**src/rtl/riscv_pkg.sv**
```systemverilog
// Shared types and constants for the core's bus-facing blocks.
package riscv_pkg;

  typedef enum logic [1:0] {
    LSU_IDLE,
    LSU_ADDR,
    LSU_WAIT,
    LSU_RESP
  } lsu_state_t;

  localparam int LSU_DEFAULT_TIMEOUT = 255;

  function automatic logic [31:0] word_align(input logic [31:0] addr);
    return addr & 32'hFFFF_FFFC;
  endfunction

endpackage

```
**src/rtl/lsu_timeout_ctr.sv**
```systemverilog
// Clearable saturating cycle counter with a terminal flag at LIMIT-1.
// LIMIT = 0 disables the terminal flag entirely.
module lsu_timeout_ctr
  import riscv_pkg::*;
#(
  parameter int LIMIT = LSU_DEFAULT_TIMEOUT
) (
  input  logic clk,
  input  logic rst,
  input  logic clr,
  input  logic en,
  output logic term
);

  localparam int CW = (LIMIT > 0) ? $clog2(LIMIT + 1) : 1;
  localparam logic [CW-1:0] TERM_VAL = (LIMIT > 0) ? CW'(LIMIT - 1) : '0;

  logic [CW-1:0] count;

  always_ff @(posedge clk or posedge rst) begin
    if (rst) begin
      count <= '0;
    end else if (clr) begin
      count <= '0;
    end else if (en && (count != '1)) begin
      count <= count + CW'(1);
    end
  end

  assign term = (LIMIT > 0) && (count == TERM_VAL);

endmodule

```
**src/rtl/load_store_unit.sv**
```systemverilog
// Single-outstanding bridge from the MEM1 LSU port to a pipelined Wishbone B4 master.
// Valid/ready: lsu_req_i is a one-cycle strobe accepted only in IDLE; lsu_req_done_o pulses once per accepted request.
module load_store_unit
  import riscv_pkg::*;
#(
  parameter int TIMEOUT_CYCLES = LSU_DEFAULT_TIMEOUT,
  parameter int ADDR_W         = 32
) (
  input  logic              clk_i,
  input  logic              rst_i,
  input  logic              lsu_req_i,
  input  logic [31:0]       lsu_addr_i,
  input  logic              lsu_we_i,
  input  logic [3:0]        lsu_wsel_byte_i,
  input  logic [31:0]       lsu_wdata_i,
  output logic [31:0]       lsu_rdata_o,
  output logic              lsu_req_done_o,
  output logic              lsu_err_o,
  output logic              wb_cyc_o,
  output logic              wb_stb_o,
  output logic              wb_we_o,
  output logic [ADDR_W-1:0] wb_adr_o,
  output logic [3:0]        wb_sel_o,
  output logic [31:0]       wb_dat_o,
  input  logic [31:0]       wb_dat_i,
  input  logic              wb_ack_i,
  input  logic              wb_err_i,
  input  logic              wb_stall_i
);

  lsu_state_t state;
  logic       tmo_term;
  logic       resp_seen;

  assign resp_seen = wb_ack_i || wb_err_i;

  lsu_timeout_ctr #(
    .LIMIT(TIMEOUT_CYCLES)
  ) u_timeout_ctr (
    .clk  (clk_i),
    .rst  (rst_i),
    .clr  ((state == LSU_IDLE) && lsu_req_i),
    .en   (state == LSU_WAIT),
    .term (tmo_term)
  );

  always_ff @(posedge clk_i or posedge rst_i) begin
    if (rst_i) begin
      state          <= LSU_IDLE;
      wb_cyc_o       <= 1'b0;
      wb_stb_o       <= 1'b0;
      wb_we_o        <= 1'b0;
      wb_adr_o       <= '0;
      wb_sel_o       <= 4'h0;
      wb_dat_o       <= 32'h0;
      lsu_req_done_o <= 1'b0;
      lsu_err_o      <= 1'b0;
      lsu_rdata_o    <= 32'h0;
    end else begin
      lsu_req_done_o <= 1'b0;
      lsu_err_o      <= 1'b0;
      case (state)
        LSU_IDLE: begin
          if (lsu_req_i) begin
            state    <= LSU_ADDR;
            wb_cyc_o <= 1'b1;
            wb_stb_o <= 1'b1;
            wb_we_o  <= lsu_we_i;
            wb_adr_o <= ADDR_W'(word_align(lsu_addr_i));
            // Loads always fetch the full word; MEM1 does lane extraction.
            wb_sel_o <= lsu_we_i ? lsu_wsel_byte_i : 4'hF;
            wb_dat_o <= lsu_wdata_i;
          end
        end
        LSU_ADDR, LSU_WAIT: begin
          if (resp_seen) begin
            state          <= LSU_RESP;
            wb_cyc_o       <= 1'b0;
            wb_stb_o       <= 1'b0;
            lsu_req_done_o <= 1'b1;
            lsu_err_o      <= wb_err_i;
            // Error beats ack in the same cycle, so the data is untrusted.
            if (wb_ack_i && !wb_err_i && !wb_we_o) begin
              lsu_rdata_o <= wb_dat_i;
            end
          end else if (state == LSU_ADDR) begin
            if (!wb_stall_i) begin
              state    <= LSU_WAIT;
              wb_stb_o <= 1'b0;
            end
          end else if (tmo_term) begin
            state          <= LSU_RESP;
            wb_cyc_o       <= 1'b0;
            lsu_req_done_o <= 1'b1;
            lsu_err_o      <= 1'b1;
          end
        end
        LSU_RESP: begin
          state <= LSU_IDLE;
        end
        default: begin
          state <= LSU_IDLE;
        end
      endcase
    end
  end

  req_only_in_idle: assert property (@(posedge clk_i) disable iff (rst_i)
    lsu_req_i |-> (state == LSU_IDLE));

endmodule

```
**config.mk**
```make
export PLATFORM = asap7
export DESIGN_NAME = load_store_unit
export DESIGN_NICKNAME = d
export VERILOG_FILES = /design/src/rtl/riscv_pkg.sv /design/src/rtl/lsu_timeout_ctr.sv /design/src/rtl/load_store_unit.sv
export SDC_FILE = /design/constraint.sdc
export NUM_CORES = 1
export LEC_CHECK = 0
export BUFFER_PORTS_ARGS = -buffer_cell BUFx2_ASAP7_75t_R
export CELL_PAD_IN_SITES_DETAIL_PLACEMENT = 0
export CELL_PAD_IN_SITES_GLOBAL_PLACEMENT = 1
export CORE_UTILIZATION = 36
export CORNER = TC
export CTS_BUF_LIST = BUFx4_ASAP7_75t_R BUFx8_ASAP7_75t_R BUFx16f_ASAP7_75t_R
export DETAILED_ROUTE_END_ITERATION = 10
export GPL_ROUTABILITY_DRIVEN = 0
export PLACE_DENSITY = 0.84
export SETUP_SLACK_MARGIN = 20.0
export SKIP_CTS_REPAIR_TIMING = 1
export SLEW_MARGIN = 10
export SYNTH_ARGS = -nofsm -noshare
export SYNTH_HDL_FRONTEND = slang
export SYNTH_SLANG_ARGS = --single-unit
```
**constraint.sdc**
```tcl
# times in ps, capacitances in fF
create_clock -name clk_i -period 445 [get_ports clk_i]
set_clock_uncertainty 20 [all_clocks]
set_input_delay 133.5 -clock clk_i [delete_from_list [all_inputs] [get_ports clk_i]]
set_output_delay 133.5 -clock clk_i [all_outputs]
set_load 2 [all_outputs]
```
* Word level (Yosys, flattened, before mapping)
Index checks and enable logic that the tools add are counted.
** Operators by class
- $add $sub $neg :: 1
- Equality and inequality tests :: 12
- Muxes and demuxes :: 24
- Reduce and logical (&&, ||, !) cells :: 16
** Operators with widths (number)
- 8-bit 2-to-1 mux :: 2
- 1-bit 2-to-1 mux :: 13
- 3-bit != test, second input constant :: 4
- 2-bit 2-to-1 mux :: 5
- 8-bit by 1-bit adder with 8-bit output, second input constant :: 1
- 8-bit == test, second input constant :: 1
- 4-bit != test, second input constant :: 2
- 8-bit != test, second input constant :: 1
- 4-bit AND reduction :: 2
- 2-bit case mux with 3 select lines :: 1
- 3-bit AND reduction :: 2
- 2-bit == test, second input constant :: 2
- 1-bit logical AND :: 4
- 4-bit 2-to-1 mux :: 1
- 1-bit case mux with 2 select lines :: 2
- 2-bit nonzero test :: 2
- 2-bit by 1-bit == test with 1-bit output, second input constant :: 1
- 1-bit zero test :: 2
- 2-bit zero test :: 1
- 2-bit != test, second input constant :: 1
- 2-bit AND reduction :: 1
- 2-bit OR reduction :: 1
- 1-bit logical OR :: 1
** Storage, ports and cells
- Bits in registers :: 113
- Input port bits :: 107
- Word-level logic and storage cells :: 64

* Depth between registers and ports, before layout
- Depth after elaboration :: 5
- Gate-level depth with buffers :: 7
- Gate-level depth less buffers :: 4

* By module
From an unflattened synthesis, not the netlist that was laid out.
** Second synthesis, totals
- Cells, all modules :: 514
- Area, all modules :: 76.093 µm²
** Modules (own cells, without submodules)
- load_store_unit :: instances 1, cells an instance 469, area each 69.722 µm², sequential area each 39.803 µm²
- lsu_timeout_ctr :: instances 1, cells an instance 45, area each 6.371 µm², sequential area each 3.033 µm²

* Least setup slack after synthesis
Ideal clock, no wire load.
- Path type :: input to register
- Start :: input port wb_ack_i
- End :: register lsu_rdata_o[0]
- Setup time :: 18.8 ps
- Arrival time :: 259.2 ps
- Slack :: 147.0 ps
- Stages on the path :: 6
- Cells stage by stage :: INVx1 OR4x1 BUFx6f BUFx12f NAND2x1 OA21x2
** Between the ends
- Word-level cells in the longest chain between the ends :: 3
** RTL lines
- start, declared :: RTL line load_store_unit.sv:26 : input logic wb_ack_i,
- 1-bit logical AND (2 in series) :: RTL line load_store_unit.sv:83 : if (wb_ack_i && !wb_err_i && !wb_we_o) begin
- 3-bit AND reduction (no line) *
- end signal, assigned :: RTL line load_store_unit.sv:84 : lsu_rdata_o <= wb_dat_i;
- end, declared :: RTL line load_store_unit.sv:16 : output logic [31:0] lsu_rdata_o,
Mark *: on every way between the ends. The rest lies on a longest branch, timed or not.
A chain may end at the register's enable or synchronous reset.

* Final worst setup path
- Start :: register wb_stb_o
- End :: output port wb_stb_o
** RTL lines
- start, declared :: RTL line load_store_unit.sv:20 : output logic wb_stb_o,
- start signal, assigned :: RTL line load_store_unit.sv:51 : wb_stb_o <= 1'b0;
- start signal, assigned :: RTL line load_store_unit.sv:67 : wb_stb_o <= 1'b1;
- start signal, assigned :: RTL line load_store_unit.sv:79 : wb_stb_o <= 1'b0;
No word-level cell between the ends.

==> impl_metrics.env <==
export IMPL_wl_m4_um=190
export IMPL_fin_nets=936
export IMPL_dr_first_iter_drc_count=92
export IMPL_cts_tree="done"
export IMPL_setup_tns_ps=0
export IMPL_cts_buffer_depth=2
export IMPL_wl_mm=1.618
export IMPL_clock_root_buffer="BUFx4"
export IMPL_setup_viol=0
export IMPL_hpwlAfterDp_mm=1.202
export IMPL_syn_cell_area_um2=75.06
export IMPL_finalMaxSlewViolations=0
export IMPL_layout_drive_gt1_share_pct=50.48
export IMPL_grt_busiest_layer="M2"
export IMPL_powerDensity_nw_per_um2=16360
export IMPL_outcome="finished clean"
export IMPL_clk_latency_ps=105
export IMPL_vias=5424
export IMPL_post_synth_cell_area_avg_um2=0.1475
export IMPL_use_m3_pct=13.53
export IMPL_rsz0062_at_grt="no"
export IMPL_rows=53
export IMPL_cp_max_fo=2
export IMPL_grt_pass1_wl_mm=2.516
export IMPL_ys_flop_type="DFFASRHQNx1"
export IMPL_relSlewSlack_pct=61.42
export IMPL_cts_sinks=113
export IMPL_grtUsageTotal_pct=7.388
export IMPL_layout_commonest_cell="BUFx2"
export IMPL_drcViolationCount=0
export IMPL_n_antenna_cell=0
export IMPL_area_growth_pct=37.65
export IMPL_period_needed_ps=364.7
export IMPL_die_y_um=16.44
export IMPL_ys_ff_latch=113
export IMPL_max_cap_violations=0
export IMPL_fin_crit_sh_pct=81.95
export IMPL_hold_path_class="input pin to register"
export IMPL_grt_use_m2_pct=16.31
export IMPL_avgRoutedWirePerCell_um=1.707
export IMPL_routed_via_density=5.722
export IMPL_cts_made_buffers=17
export IMPL_grt_util_m4_pct=3.529
export IMPL_cp_arrival_ps=211
export IMPL_port_buffers=207
export IMPL_first_pass_iters=2
export IMPL_ant_nets=0
export IMPL_synthArstFlopShare_pct=100.0
export IMPL_seq_area_um2=42.84
export IMPL_ys_seq_area_share_pct=57.07
export IMPL_grt_overflow=0
export IMPL_leakage_nw=76.49
export IMPL_max_vdd_ir_drop_mv=4.132
export IMPL_synthDistinctLibCells=25
export IMPL_dp_cells=916
export IMPL_die_area_um2=270.2
export IMPL_fmax_ghz=2.742
export IMPL_grt_pass1_vias=5151
export IMPL_wl_m2_um=582
export IMPL_cts_htree_levels=4
export IMPL_pin_count=212
export IMPL_fillers=1151
export IMPL_final_cells=948
export IMPL_grt_max_degree=46
export IMPL_hold_violations=0
export IMPL_multi_input_area_um2=24.32
export IMPL_start_util_pct=36.52
export IMPL_layout_common_cells="BUFx2 (207), DFFASRHQNx1 (113), TIEHIx1 (113), INVx1 (110), OA21x2 (103)"
export IMPL_placedInstanceArea_um2=96.36
export IMPL_core_area_um2=205.5
export IMPL_clkSlewWorstSetupHoldPaths_ps=15
export IMPL_worstSetupPathType="register to primary output"
export IMPL_start_kind="register"
export IMPL_critPathCaptureType="primary output"
export IMPL_design_area_um2=103.3
export IMPL_yosysWarningCount=1
export IMPL_worstMarginPinSlew_ps=123.5
export IMPL_wl_m3_um=710
export IMPL_die_w_um=16.44
export IMPL_synthCells=509
export IMPL_required_ps=292
## per-layer routing
metal / up-vias / share of wire, %
M7: - / 0
M1: 2072 / -
M2: 2876 / 36
M3: 339 / 44
M4: 137 / 12
M5: 0 / 8.3
M6: 0 / 0
## worst max-delay path, stage by stage, from the launching register on
cell,delay [ps]
DFFASRHQNx1,61
INVx1,19
BUFx2,25
## logic make-up (layout without fill, tap and decap cells)
group | after synthesis | count (layout) | share of synthesized area (%)
xor gates and xnor gates | 1 | 1 | 0.2331
buffers and inverters | 140 | 360 | 10.41
DFF | 113 | 113 | 57.07
and+or+nand+nor | 135 | 135 | 15.87
other | 2 | 115 | 0.1166
AOI/OAI and AO/OA | 118 | 118 | 16.30
## through the flow
stage / worst slack, ps / utilization (%) / hold slack (ps) / total power, mW
floorplan: 147.0 / - / 38.82 / 1.068
global placement: 65.73 / 46.88 / 41.35 / 1.253
detailed placement: 64.27 / 46.88 / 41.17 / 1.257
CTS: 77.07 / 50.26 / 28.93 / 1.705
global route: 71.49 / 50.26 / 25.17 / 1.751
finish: 80.31 / 50.26 / 29.62 / 1.690
## flip-flops by register name (all words and copies together) (netlist names)
signal               cells
lsu_rdata_o             32
wb_dat_o                32
wb_adr_o                30
u_timeout_ctr.count      8
wb_sel_o                 4
state                    2
lsu_err_o                1
lsu_req_done_o           1
wb_cyc_o                 1
wb_stb_o                 1
wb_we_o                  1
## layout make-up
type	instances	share of cell area [%]
tap	106	2.992
clock inverter	12	1.157
multi-input combinational	254	23.54
sequential	113	41.46
clock buffer	20	5.574
tie	115	4.869
timing repair buffer	217	15.68
inverter	111	4.728
## final timing paths
check,endpoint,startpoint,depth (start not counted),slack (ps)
worst min-delay path,lsu_rdata_o[18]$_DFFE_PP0P_,wb_dat_i[18],2,30
worst max-delay path,wb_stb_o,wb_stb_o$_DFFE_PP0P_,2,80
min in group asynchronous,wb_dat_o[2]$_DFFE_PP0P_,rst_i,2,34
worst min register to register,wb_cyc_o$_DFFE_PP0P_,wb_cyc_o$_DFFE_PP0P_,1,41
worst max register to register,lsu_rdata_o[26]$_DFFE_PP0P_,state[1]$_DFFE_PP0P_,5,85
max in group asynchronous,wb_dat_o[19]$_DFFE_PP0P_,rst_i,3,269
## power breakdown
part           switching, mW  internal (mW)
Combinational          0.317          0.347
Clock                  0.156          0.288
Sequential            0.0704          0.511
Total                  0.544           1.15
## synthesized netlist by cell type, types with 2 or more instances
library cell  instances  area (um2)
AND2x2                3      0.2624
AND3x1                6      0.5249
AO21x1                5      0.4374
BUFx12f               3      0.7873
BUFx2                19       1.385
BUFx3                 4      0.3499
BUFx6f                3      0.4374
DFFASRHQNx1         113       42.84
INVx1               111       4.855
NAND2x1              39       3.412
NOR2x1                4      0.3499
OA211x2               2      0.2333
OA21x2              103       10.51
OAI21x1               4      0.4666
OR2x2                66       5.774
OR3x1                10      0.8748
OR4x1                 6      0.6124
Note: power is estimated with default switching activity, not from simulation.
